`src/rtl/fmdll_pkg.sv`:
```
// fmdll_pkg: shared state type, code widths and fine-code midpoint for the FMDLL lock controller.
package fmdll_pkg;
    localparam int CW = 4;
    localparam int FW = 5;
    localparam int NW = 4;
    localparam int MW = 2;
    localparam logic [FW-1:0] FINE_MID = 5'd16;
    typedef enum logic [1:0] {IDLE, COARSE, FINE, LOCKED} state_e;
endpackage

```
`src/rtl/fmdll_code_step.sv`:
```
// fmdll_code_step: one saturating coarse/fine correction step with fine-rollover and coarse-range error flags.
module fmdll_code_step
    import fmdll_pkg::*;
(
    input  logic          fine_mode_i,
    input  logic          up_i,
    input  logic          dn_i,
    input  logic [CW-1:0] coarse_i,
    input  logic [FW-1:0] fine_i,
    output logic [CW-1:0] coarse_o,
    output logic [FW-1:0] fine_o,
    output logic          roll_o,
    output logic          err_o
);
    logic up_only, dn_only, c_max, c_min, f_max, f_min, c_up, c_dn;
    assign up_only = up_i & ~dn_i;
    assign dn_only = dn_i & ~up_i;
    assign c_max   = &coarse_i;
    assign c_min   = coarse_i == '0;
    assign f_max   = &fine_i;
    assign f_min   = fine_i == '0;
    assign roll_o  = fine_mode_i & ((up_only & f_max) | (dn_only & f_min));
    // Coarse moves directly in coarse mode, or as a carry/borrow out of the fine code.
    assign c_up    = up_only & (~fine_mode_i | f_max);
    assign c_dn    = dn_only & (~fine_mode_i | f_min);
    assign err_o   = (c_up & c_max) | (c_dn & c_min & fine_mode_i);
    assign coarse_o = err_o ? coarse_i :
                      c_up ? coarse_i + CW'(1) :
                      (c_dn & ~c_min) ? coarse_i - CW'(1) : coarse_i;
    assign fine_o   = (err_o | ~fine_mode_i) ? fine_i :
                      roll_o ? FINE_MID :
                      up_only ? fine_i + FW'(1) :
                      dn_only ? fine_i - FW'(1) : fine_i;
endmodule

```
`src/rtl/fmdll_lock_ctrl.sv`:
```
// fmdll_lock_ctrl: coarse/fine delay-line lock acquisition FSM for the FMDLL.
// Defining FMDLL_LOCK_TIMEOUT_EN aborts acquisition with err after 255 evaluations.
module fmdll_lock_ctrl
    import fmdll_pkg::*;
#(
    parameter int LOCK_CNT = 4
) (
    input  logic          clk_ext,
    input  logic          rst_n,
    input  logic          start,
    input  logic          stop,
    input  logic [NW-1:0] cfg_n,
    input  logic [MW-1:0] cfg_m,
    input  logic          cfg_sel,
    input  logic          pd_up,
    input  logic          pd_dn,
    input  logic [MW-1:0] m_counter,
    output logic [NW-1:0] N,
    output logic [MW-1:0] M,
    output logic          Sel,
    output logic [CW-1:0] coarse_code,
    output logic [FW-1:0] fine_code,
    output logic          locked,
    output logic          busy,
    output logic          err
);
    localparam int QW = $clog2(LOCK_CNT + 1);
    state_e        state_q, state_d;
    logic [NW-1:0] n_q, n_d;
    logic [MW-1:0] m_q, m_d;
    logic          sel_q, sel_d, err_q, err_d, settle_q, settle_d;
    logic [CW-1:0] coarse_q, coarse_d, step_coarse;
    logic [FW-1:0] fine_q, fine_d, step_fine;
    logic [QW-1:0] quiet_q, quiet_d;
    logic          tick, corr, up_only, step_roll, step_err;
`ifdef FMDLL_LOCK_TIMEOUT_EN
    logic [7:0]    to_q, to_d;
`endif
    assign up_only = pd_up & ~pd_dn;
    assign corr    = pd_up ^ pd_dn;
    assign tick    = (state_q != IDLE) && (m_counter == m_q);
    fmdll_code_step u_step (
        .fine_mode_i (state_q != COARSE),
        .up_i        (pd_up),
        .dn_i        (pd_dn),
        .coarse_i    (coarse_q),
        .fine_i      (fine_q),
        .coarse_o    (step_coarse),
        .fine_o      (step_fine),
        .roll_o      (step_roll),
        .err_o       (step_err)
    );
    always_comb begin
        state_d  = state_q;
        n_d      = n_q;
        m_d      = m_q;
        sel_d    = sel_q;
        coarse_d = coarse_q;
        fine_d   = fine_q;
        err_d    = err_q;
        quiet_d  = quiet_q;
        settle_d = settle_q;
        if (state_q == IDLE) begin
            if (start && !stop) begin
                if (cfg_n == '0 || cfg_m == '0) begin
                    err_d = 1'b1;
                end else begin
                    state_d  = COARSE;
                    n_d      = cfg_n;
                    m_d      = cfg_m;
                    sel_d    = cfg_sel;
                    coarse_d = '0;
                    fine_d   = FINE_MID;
                    quiet_d  = '0;
                    settle_d = 1'b0;
                    err_d    = 1'b0;
                end
            end
        end else if (stop) begin
            state_d  = IDLE;
            quiet_d  = '0;
            settle_d = 1'b0;
        end else if (tick && settle_q) begin
            settle_d = 1'b0;
        end else if (tick && step_err) begin
            state_d  = IDLE;
            err_d    = 1'b1;
            quiet_d  = '0;
            settle_d = 1'b0;
        end else if (tick) begin
            coarse_d = step_coarse;
            fine_d   = step_fine;
            settle_d = (step_coarse != coarse_q) || (step_fine != fine_q);
            if (state_q == COARSE) begin
                state_d = up_only ? COARSE : FINE;
            end else if (state_q == FINE) begin
                quiet_d = corr ? '0 : quiet_q + QW'(1);
                if (!corr && quiet_q + QW'(1) == QW'(LOCK_CNT)) begin
                    state_d = LOCKED;
                    quiet_d = '0;
                end
            end else if (step_roll) begin
                state_d = FINE;
                quiet_d = '0;
            end
        end
`ifdef FMDLL_LOCK_TIMEOUT_EN
        to_d = (state_d == IDLE || state_d == LOCKED) ? '0 :
               to_q + 8'(tick && !settle_q && state_q != LOCKED);
        if (to_d == 8'd255) begin
            state_d  = IDLE;
            err_d    = 1'b1;
            quiet_d  = '0;
            settle_d = 1'b0;
            to_d     = '0;
        end
`endif
    end
    always_ff @(posedge clk_ext or negedge rst_n) begin
        if (!rst_n) begin
            state_q  <= IDLE;
            n_q      <= NW'(1);
            m_q      <= MW'(1);
            sel_q    <= 1'b0;
            coarse_q <= '0;
            fine_q   <= FINE_MID;
            err_q    <= 1'b0;
            quiet_q  <= '0;
            settle_q <= 1'b0;
`ifdef FMDLL_LOCK_TIMEOUT_EN
            to_q     <= '0;
`endif
        end else begin
            state_q  <= state_d;
            n_q      <= n_d;
            m_q      <= m_d;
            sel_q    <= sel_d;
            coarse_q <= coarse_d;
            fine_q   <= fine_d;
            err_q    <= err_d;
            quiet_q  <= quiet_d;
            settle_q <= settle_d;
`ifdef FMDLL_LOCK_TIMEOUT_EN
            to_q     <= to_d;
`endif
        end
    end
    assign N           = n_q;
    assign M           = m_q;
    assign Sel         = sel_q;
    assign coarse_code = coarse_q;
    assign fine_code   = fine_q;
    assign err         = err_q;
    assign locked      = state_q == LOCKED;
    assign busy        = state_q != IDLE;
endmodule

```
`config.mk`:
```
export PLATFORM = ihp-sg13g2
export DESIGN_NAME = fmdll_lock_ctrl
export DESIGN_NICKNAME = d
export VERILOG_FILES = /design/src/rtl/fmdll_pkg.sv /design/src/rtl/fmdll_code_step.sv /design/src/rtl/fmdll_lock_ctrl.sv
export SDC_FILE = /design/constraint.sdc
export NUM_CORES = 1
export LEC_CHECK = 0
export BUFFER_PORTS_ARGS = -buffer_cell sg13g2_buf_2
export CAP_MARGIN = 20
export CORE_AREA = 18 18 82 132
export DETAILED_ROUTE_END_ITERATION = 8
export DIE_AREA = 0 0 100 150
export PLACE_DENSITY = 0.74
export SYNTH_ARGS = -nofsm -noshare
export SYNTH_HDL_FRONTEND = slang
export SYNTH_HIERARCHICAL = 1
export SYNTH_SLANG_ARGS = --single-unit
```
`constraint.sdc`:
```
create_clock -name clk_ext -period 1.75 [get_ports clk_ext]
set_input_delay 0.0875 -clock clk_ext [delete_from_list [all_inputs] [get_ports clk_ext]]
set_output_delay 0.0875 -clock clk_ext [all_outputs]
set_load 0.03 [all_outputs]
```
==> impl_metrics.toml, run 1 <==
[timing]
period_share = 0.961
min_period_ns = 1.68
worst_slew_pin_slew_ns = 0.632
fanout_violations = 0
fin_skew_ns = 0.00438
fmax_mhz = 595
setup_viol = 0
hold_viol = 0
drv_slew = 0
maxSlewHeadroom = 0.748
tns_ns = 0
rsz0062_at_grt = "yes"

[worst_hold_path]
hold_path.class = "input port to flop"
min_to = "M[0]"
hold_depth = 2
hp-start = "cfg_m[0]"

[setup_path]
required_ns = 1.79
worst-setup-path-type = "flop to flop"
cp_slowest_stage_delay_ns = 0.24
cp-start-kind = "flop"
worst-path-max-fanout = 6
cp_top_family = "compound AO/OA/AOI/OAI gates"
path_cells = "inv_4 > nand3_1 > nor3_2 > buf_2 > a221oi_1 > buf_2 > nand2_2 > mux2_1 > xor2_1 > nor3_2 > nand4_1 > nand3_1 > a221oi_1"
cp-end-kind = "flop"
critical_path_arrival_ns = 1.72
r2r_slack_ns = 0.07
crit_buf_inv = 3
r2r_cells = 13
r2r-start = "fine_code[4]"
crit_start = "fine_code[4]"
r2r_end = "settle_q"
crit_slowest_cell = "a221oi_1"

[detailed_routing]
drt-wirelength-per-cell_um = 24.1
drc = 0
ant_nets = 0
drt_iter0_drc = 153
dr.pass1.iters = 4
wl_metal3_um = 2340
routed_wl_um = 6980
viasPerCell = 6.15
wl_metal2_um = 4110
via_count = 1778
metal4_length_um = 515

[global_routing]
gr-usage-metal2 = 0.205
grt_pass1_wl_um = 10900
grt_max_degree = 9
grt-ovfl-total = 0
grt_usage = 0.0675
grt_use_metal4 = 0.000967
grt.busiest_layer = "Metal2"
antenna_found_initial = 0
metal3_usage = 0.0781
grt_pass1_vias = 1661

[logic_synthesis]
syn_area_per_cell_sq_um = 14.7
yosys_warnings = 4
synth-xor-area-share = 0.0567
syn_area_sq_um = 3070
netlist_instances = 209
syn_nets = 224
synth_cell_types = 33
synth_comb_area_leader = "simple AND/OR/NAND/NOR gates"
synthSimpleGateAreaFrac = 0.319
synth_seq_area_share = 0.367
ys_ff_latch = 23
synth_compound_area_frac = 0.102
synthMuxAreaShare = 0.118

[pwr]
leakagePower_nw = 214
finalPower_mw = 2.42
ir_drop_uv = 4470
power_density_nw_per_um2 = 634

[floorplanning]
row_count = 29
die-area_sq_um = 15000
ios = 34
n_tap_cell = 0
die_w_um = 100
die_h_um = 150
initial_core_util = 0.442
fp.coreArea_sq_um = 6950

[finish]
seqCellArea_sq_um = 1140
nets = 305
area_delta_synth_final_pct = 24.4
most-common-layout-cells = "39 x buf_1, 38 x buf_2, 21 x nor2_1"
multiInputGateArea_sq_um = 1870
num_antenna_cells = 0
nFillCells = 404
layout-drive-gt1-share = 0.246
layout_commonest_cell = "buf_1"

[clock_network]
clockBufferDepth = 2
cts_tree = "done"
clkSinkCount = 23
cts_root_buf = "buf_4"
htreeDepth = 2
clkSlewWorstSetupHoldPaths_ns = 0.05
clk_latency_ns = 0.19
cts-buffers-inserted = 5

[run]
maxCapViolations = 0

[placement]
place_congestion = 0.454
dpl.hpwl_um = 5720
port_buffers = 33

[outcome]
outcome = "complete, no violations"
where the power goes:
group          switching [mW]  internal (mW)  total (mW)
Sequential             0.0892          0.948        1.04
Combinational           0.662          0.503        1.17
Clock                   0.113          0.107       0.221
Total                   0.865           1.56        2.42
how the worst max path moves through the flow:
stage | cells past startpoint | endpoint
after detailed placement | 13 | settle_q
after CTS | 13 | settle_q
after global routing | 12 | settle_q
after floorplan | 10 | settle_q
after global placement | 12 | settle_q
final | 13 | settle_q
kinds of logic (layout without fill, tap and decap cells):
family,after synthesis,in the layout
AND/OR/NAND/NOR,105,105
AO/OA/AOI/OAI,31,31
flip-flops,23,23
multiplexers,20,20
buffers and inverters,18,98
XOR/XNOR,12,12
registers in the layout, summed over array words and instances, names as in the netlist:
register / flops
fine_code: 5
N: 4
coarse_code: 4
quiet_q: 3
M: 2
state_q: 2
Sel: 1
err: 1
settle_q: 1
synth_stat cells:
cell type | number | share of area
o21ai_1 | 15 | 0.044
nor3_1 | 9 | 0.027
a221oi_1 | 4 | 0.019
xnor2_1 | 4 | 0.019
a22oi_1 | 3 | 0.011
nor3_2 | 1 | 0.0053
and4_2 | 1 | 0.0053
or2_1 | 3 | 0.0089
nor4_1 | 6 | 0.021
dfrbpq_1 | 23 | 0.37
mux2_1 | 20 | 0.12
nand3b_1 | 2 | 0.0083
or3_1 | 1 | 0.0041
nand2b_2 | 1 | 0.0047
a21oi_1 | 8 | 0.024
buf_1 | 2 | 0.0047
nor4_2 | 2 | 0.014
a21o_1 | 1 | 0.0041
nand2b_1 | 7 | 0.021
and2_1 | 13 | 0.038
buf_2 | 1 | 0.0030
nand4_1 | 7 | 0.025
xor2_1 | 8 | 0.038
nor2_2 | 1 | 0.0035
or2_2 | 2 | 0.0071
nor2b_1 | 3 | 0.0089
buf_4 | 1 | 0.0047
inv_2 | 1 | 0.0024
inv_1 | 13 | 0.023
nand3_1 | 10 | 0.030
nor2_1 | 22 | 0.052
and3_1 | 1 | 0.0041
nand2_1 | 13 | 0.031
routing by layer:
layer,up-vias,part of all wire
Metal1,918,-
Metal2,790,0.59
Metal3,68,0.34
Metal4,2,0.074
Metal5,-,0.0014
per-stage QoR:
| step | util | instances | hold slack [ns] | setup WS [ns] | instance area (sq um) |
|---|---|---|---|---|---|
| floorplan | - | 209 | 0.160 | 0.0137 | 3070 |
| global placement | 0.517 | 273 | 0.230 | -0.0422 | 3590 |
| detailed placement | 0.517 | 273 | 0.245 | -0.0110 | 3590 |
| CTS | 0.531 | 279 | 0.0402 | 0.000000888 | 3690 |
| global route | 0.550 | 289 | 0.0364 | -0.0302 | 3820 |
| finish | 0.550 | 289 | 0.0474 | 0.0691 | 3820 |
repair_timing:
action	in CTS	in global routing
setup buffers	0	10
endpoints found under the hold margin	0	0
pin swaps	2	14
gates resized for setup	4	20
hold buffers	0	0
setup endpoints to repair	1	5
layout make-up:
| cell class | count | area share |
|---|---|---|
| clock inverters | 1 | 0.00143 |
| repair buffers | 78 | 0.168 |
| flip-flops and latches | 23 | 0.299 |
| clock buffers | 5 | 0.0190 |
| multi-input cells | 168 | 0.490 |
| inverters | 14 | 0.0223 |
No activity file was read; power rests on OpenSTA's default activity.
==> inputs of run 2 (changes only) <==
- CORE_AREA: 18 18 82 132 -> 18 18 97 100
- DIE_AREA: 0 0 100 150 -> 0 0 115 118
- PLACE_DENSITY: 0.74 -> 0.83
- RECOVER_POWER: unset -> 100
- SLEW_MARGIN: unset -> 5
==> run 2 against run 1 <==
Maximum frequency up 0.33%; non-clock buffer count shrank 7; routed wire length down 5.4%; final cell count is 2.4% lower; clock skew is 0.0059 ns higher; global-route usage shrank 0.17 points; first-iteration DRC count grew 19%; critical path depth down 1; highest routed layer is now Metal4; utilization grew 4.6 points.
==> impl_metrics.toml, run 2 (synthesis gave the netlist of run 1 again) <==
[pwr]
power_density_nw_per_um2 = 630
leakagePower_nw = 173
ir_drop_uv = 4670

[detailed_routing]
ant_nets = 0
wl_metal3_um = 2760
viasPerCell = 6.14
drt-wirelength-per-cell_um = 23.4
drt_iter0_drc = 182
metal4_length_um = 487
wl_metal2_um = 3350
via_count = 1732
drc = 0
routed_wl_um = 6600
dr.pass1.iters = 4

[clock_network]
cts_hold_buffers = 0
cts-buffers-inserted = 5
clk_latency_ns = 0.20
clockBufferDepth = 2
cts_tree = "done"
htreeDepth = 2
cts_root_buf = "buf_4"
clkSinkCount = 23
clkSlewWorstSetupHoldPaths_ns = 0.05

[timing]
fanout_violations = 0
hold_viol = 0
setup_viol = 0
min_period_ns = 1.68
drv_slew = 0
period_share = 0.957
maxSlewHeadroom = 0.884
fin_skew_ns = 0.0102
tns_ns = 0
worst_slew_pin_slew_ns = 0.290
fmax_mhz = 597
rsz0062_at_grt = "yes"

[setup_path]
critical_path_arrival_ns = 1.75
required_ns = 1.82
worst-setup-path-type = "flop to flop"
cp-end-kind = "flop"
r2r_slack_ns = 0.07
worst-path-max-fanout = 4
r2r-start = "fine_code[4]"
r2r_cells = 12
r2r_end = "settle_q"
cp-start-kind = "flop"

[floorplanning]
n_tap_cell = 0
die_h_um = 118
fp.coreArea_sq_um = 6250
die_w_um = 115
initial_core_util = 0.491
row_count = 21
ios = 34
die-area_sq_um = 13600

[global_routing]
grt_usage = 0.0658
grt_pass1_vias = 1669
grt_max_degree = 9
antenna_found_initial = 0
grt-ovfl-total = 0
grt_pass1_wl_um = 10100

[worst_hold_path]
hold_path.class = "input port to flop"
min_to = "M[0]"
hold_depth = 2
hp-start = "cfg_m[0]"

[finish]
nFillCells = 362
finalCoreUtilization = 0.596
most-common-layout-cells = "51 x buf_1, 21 x nor2_1, 20 x mux2_1"
nets = 298
area_delta_synth_final_pct = 21.2
layout_commonest_cell = "buf_1"
num_antenna_cells = 0
layout-drive-gt1-share = 0.160
largest_reg_flops = 5

[placement]
dpl.hpwl_um = 5100
place_congestion = 0.457
port_buffers = 33

[outcome]
outcome = "complete, no violations"

[run]
maxCapViolations = 0
==> run 2: cell type report <==
cell class	count	area, sq um	share of cell area
clock buffer	5	72.6	0.0195
clock inverter	1	5.44	0.00146
inverter	14	83.5	0.0224
multi-input combinational	168	1870	0.502
sequential	23	1130	0.305
timing repair buffer	71	557	0.150
==> run 2: worst max-delay path, cell delays in order, from the launching register on <==
cell,delay [ns]
dfrbpq_2,0.22
inv_4,0.03
or2_2,0.14
nor4_2,0.15
a221oi_1,0.17
buf_1,0.13
nand2_2,0.05
mux2_1,0.18
xor2_1,0.11
nor3_1,0.10
nand4_1,0.13
nand3_1,0.07
a221oi_1,0.07
==> run 2: what timing repair did <==
item,4_1_cts,5_1_grt
endpoints found under the setup margin,0,5
resized for setup,0,14
setup buffers,0,10
==> run 2: layer usage <==
layer	vias up	part of all wire	track usage
Metal3	75	0.42	0.103
Metal5	-	0	0
Metal1	903	-	-
Metal2	754	0.51	0.166
Metal4	0	0.074	0
==> run 2: report_power, final <==
part,total [mW],switching [mW],internal (mW)
clock,0.228,0.120,0.107
sequential,1.01,0.0717,0.941
combinational,1.10,0.654,0.451
==> run 2: metrics by stage <==
stage	setup WS, ns	hold WS (ns)	area [sq um]	instances	power [mW]
after global placement	0.0392	0.231	3540	266	2.08
final	0.0746	0.0340	3720	282	2.35
after detailed placement	0.0529	0.232	3540	266	2.09
after floorplan	0.0137	0.160	3070	209	1.77
after CTS	0.0249	0.0278	3620	272	2.32
after global routing	-0.0985	0.0256	3720	282	2.50
==> run 2: worst max-delay path by stage <==
| stage | start | to | cells after the start |
|---|---|---|---|
| floorplan | fine_code[0] | settle_q | 10 |
| global placement | coarse_code[0] | settle_q | 11 |
| detailed placement | coarse_code[0] | settle_q | 11 |
| CTS | coarse_code[0] | settle_q | 11 |
| global route | fine_code[4] | settle_q | 12 |
| finish | fine_code[4] | settle_q | 12 |
==> inputs of run 3 (changes only) <==
--- a/config.mk
+++ b/config.mk
@@ -9,6 +9,8 @@
 export CAP_MARGIN = 20
-export CORE_AREA = 18 18 97 100
+export CELL_PAD_IN_SITES_DETAIL_PLACEMENT = 1
+export CELL_PAD_IN_SITES_GLOBAL_PLACEMENT = 2
+export CORE_AREA = 18 18 92 150
 export DETAILED_ROUTE_END_ITERATION = 8
-export DIE_AREA = 0 0 115 118
-export PLACE_DENSITY = 0.83
+export DIE_AREA = 0 0 110 168
+export PLACE_DENSITY = 0.84
 export RECOVER_POWER = 100
--- a/constraint.sdc
+++ b/constraint.sdc
@@ -3,2 +3,2 @@
 set_output_delay 0.0875 -clock clk_ext [all_outputs]
-set_load 0.03 [all_outputs]
+set_load 0.05 [all_outputs]
==> run 3 against run 2 <==
The run now ends with negative setup slack unresolved; global-route usage is 0.60 points lower; first-iteration DRC count is 42% lower; hold slack worse by 0.0085 ns; largest cell class unchanged; total power is 8.5% higher; worst setup slack worse by 0.13 ns.
==> impl_metrics.toml, run 3 (synthesis gave the netlist of run 1 again) <==
[outcome]
outcome = "finished, violations left"
violations = "negative setup slack"

[worst_hold_path]
hold_path.class = "input port to flop"
hp-start = "cfg_m[0]"

[detailed_routing]
via_count = 1844
routed_wl_um = 8100
drt_iter0_drc = 106
drc = 0
wl_metal3_um = 2590
viasPerCell = 6.36
drt-wirelength-per-cell_um = 27.9
metal4_length_um = 608
dr.pass1.iters = 5
ant_nets = 0
wl_metal2_um = 4900

[run]
maxCapViolations = 0

[finish]
seqCellArea_sq_um = 1140
layout-drive-gt1-share = 0.162
num_antenna_cells = 0
finalCoreUtilization = 0.399
nets = 304
fin_cells = 290
multiInputGateArea_sq_um = 1860
nFillCells = 726
layout_commonest_cell = "buf_1"
largest_reg_flops = 5
most-common-layout-cells = "58 x buf_1, 21 x nor2_1, 21 x buf_2"
area_delta_synth_final_pct = 22.7

[timing]
hold_ws_ns = 0.0256
maxSlewHeadroom = 0.866
min_period_ns = 1.81
setup_slack_ns = -0.0585
rsz0062_at_grt = "yes"
hold_viol = 0
fmax_mhz = 553
fin_skew_ns = 0.0115
drv_slew = 0
fanout_violations = 0
setup_viol = 1
tns_ns = -0.0585
worst_slew_pin_slew_ns = 0.335
period_share = 1.03

[clock_network]
clkSlewWorstSetupHoldPaths_ns = 0.06
htreeDepth = 2
cts_hold_buffers = 0
clockBufferDepth = 2
cts_tree = "done"
cts-buffers-inserted = 5
clkSinkCount = 23
clk_latency_ns = 0.20
cts_root_buf = "buf_4"

[setup_path]
critical_path_arrival_ns = 1.88
crit_start = "fine_code[4]"
r2r_slack_ns = -0.06
cp-start-kind = "flop"
r2r_end = "settle_q"
endpoint = "settle_q"
r2r-start = "fine_code[4]"
r2r_cells = 12
required_ns = 1.82
worst-setup-path-type = "flop to flop"
worst-path-max-fanout = 5
cp-end-kind = "flop"

[floorplanning]
initial_core_util = 0.325
die_w_um = 110
die-area_sq_um = 18500
n_tap_cell = 0
row_count = 34
fp.coreArea_sq_um = 9440
die_h_um = 168
ios = 34

[placement]
dpl.hpwl_um = 6400
place_congestion = 0.471
port_buffers = 33
dpl_worst_slack_ns = -0.0256
place_inst = 268

[global_routing]
antenna_found_initial = 0
grt_usage = 0.0599
grt-ovfl-total = 0
grt_max_degree = 9
grt_pass1_wl_um = 12100
grt_pass1_vias = 1731

[pwr]
ir_drop_uv = 4440
power_density_nw_per_um2 = 676
leakagePower_nw = 336
run 3: how the worst min path moves through the flow:
stage                     endpoint  slack (ns)  cells past startpoint
after floorplan               N[0]        0.16                      1
after global routing          M[0]        0.01                      2
after CTS                     M[0]        0.02                      2
after global placement        M[0]        0.23                      2
final                         M[0]        0.03                      2
after detailed placement      M[0]        0.24                      2
run 3: final cells by class:
cell class                      count  share of cell area
Clock buffer                        7              0.0231
Clock inverter                      1             0.00145
Inverter                           14              0.0226
Multi-Input combinational cell    168               0.493
Sequential cell                    23               0.302
Timing Repair Buffer               77               0.158
run 3: routing by layer:
layer   up-vias  global-route usage  share of wire
Metal3       72              0.0666           0.32
Metal1      912                   -              -
Metal5        -                   0              0
Metal2      860               0.187           0.60
Metal4        0             0.00261          0.075
run 3: power breakdown:
part	total (mW)	switching [mW]	internal (mW)
clock network	0.253	0.133	0.120
registers	1.02	0.0815	0.943
logic	1.27	0.799	0.468
total	2.54	1.01	1.53
run 3: timing repair:
action                                 in CTS  in global routing
resized for setup                           0                 13
setup buffers                               2                 12
setup endpoints to repair                   1                  5
endpoints found under the hold margin       0                  0
pin swaps                                   1                 12
run 3: through the flow:
step | power [mW] | cell area (sq um)
2_1_floorplan | 1.88 | 3080
3_3_place_gp | 2.24 | 3560
3_5_place_dp | 2.26 | 3560
4_1_cts | 2.52 | 3670
5_1_grt | 2.70 | 3770
6_report | 2.54 | 3770
run 3: worst max-delay path: stages, from the launching register on:
cell	delay, ns
dfrbpq_2	0.22
inv_4	0.04
or2_2	0.14
nor4_2	0.19
a221oi_1	0.17
buf_2	0.12
nand2_1	0.05
mux2_1	0.19
xor2_1	0.14
nor3_1	0.14
nand4_1	0.14
nand3_1	0.08
a221oi_1	0.07
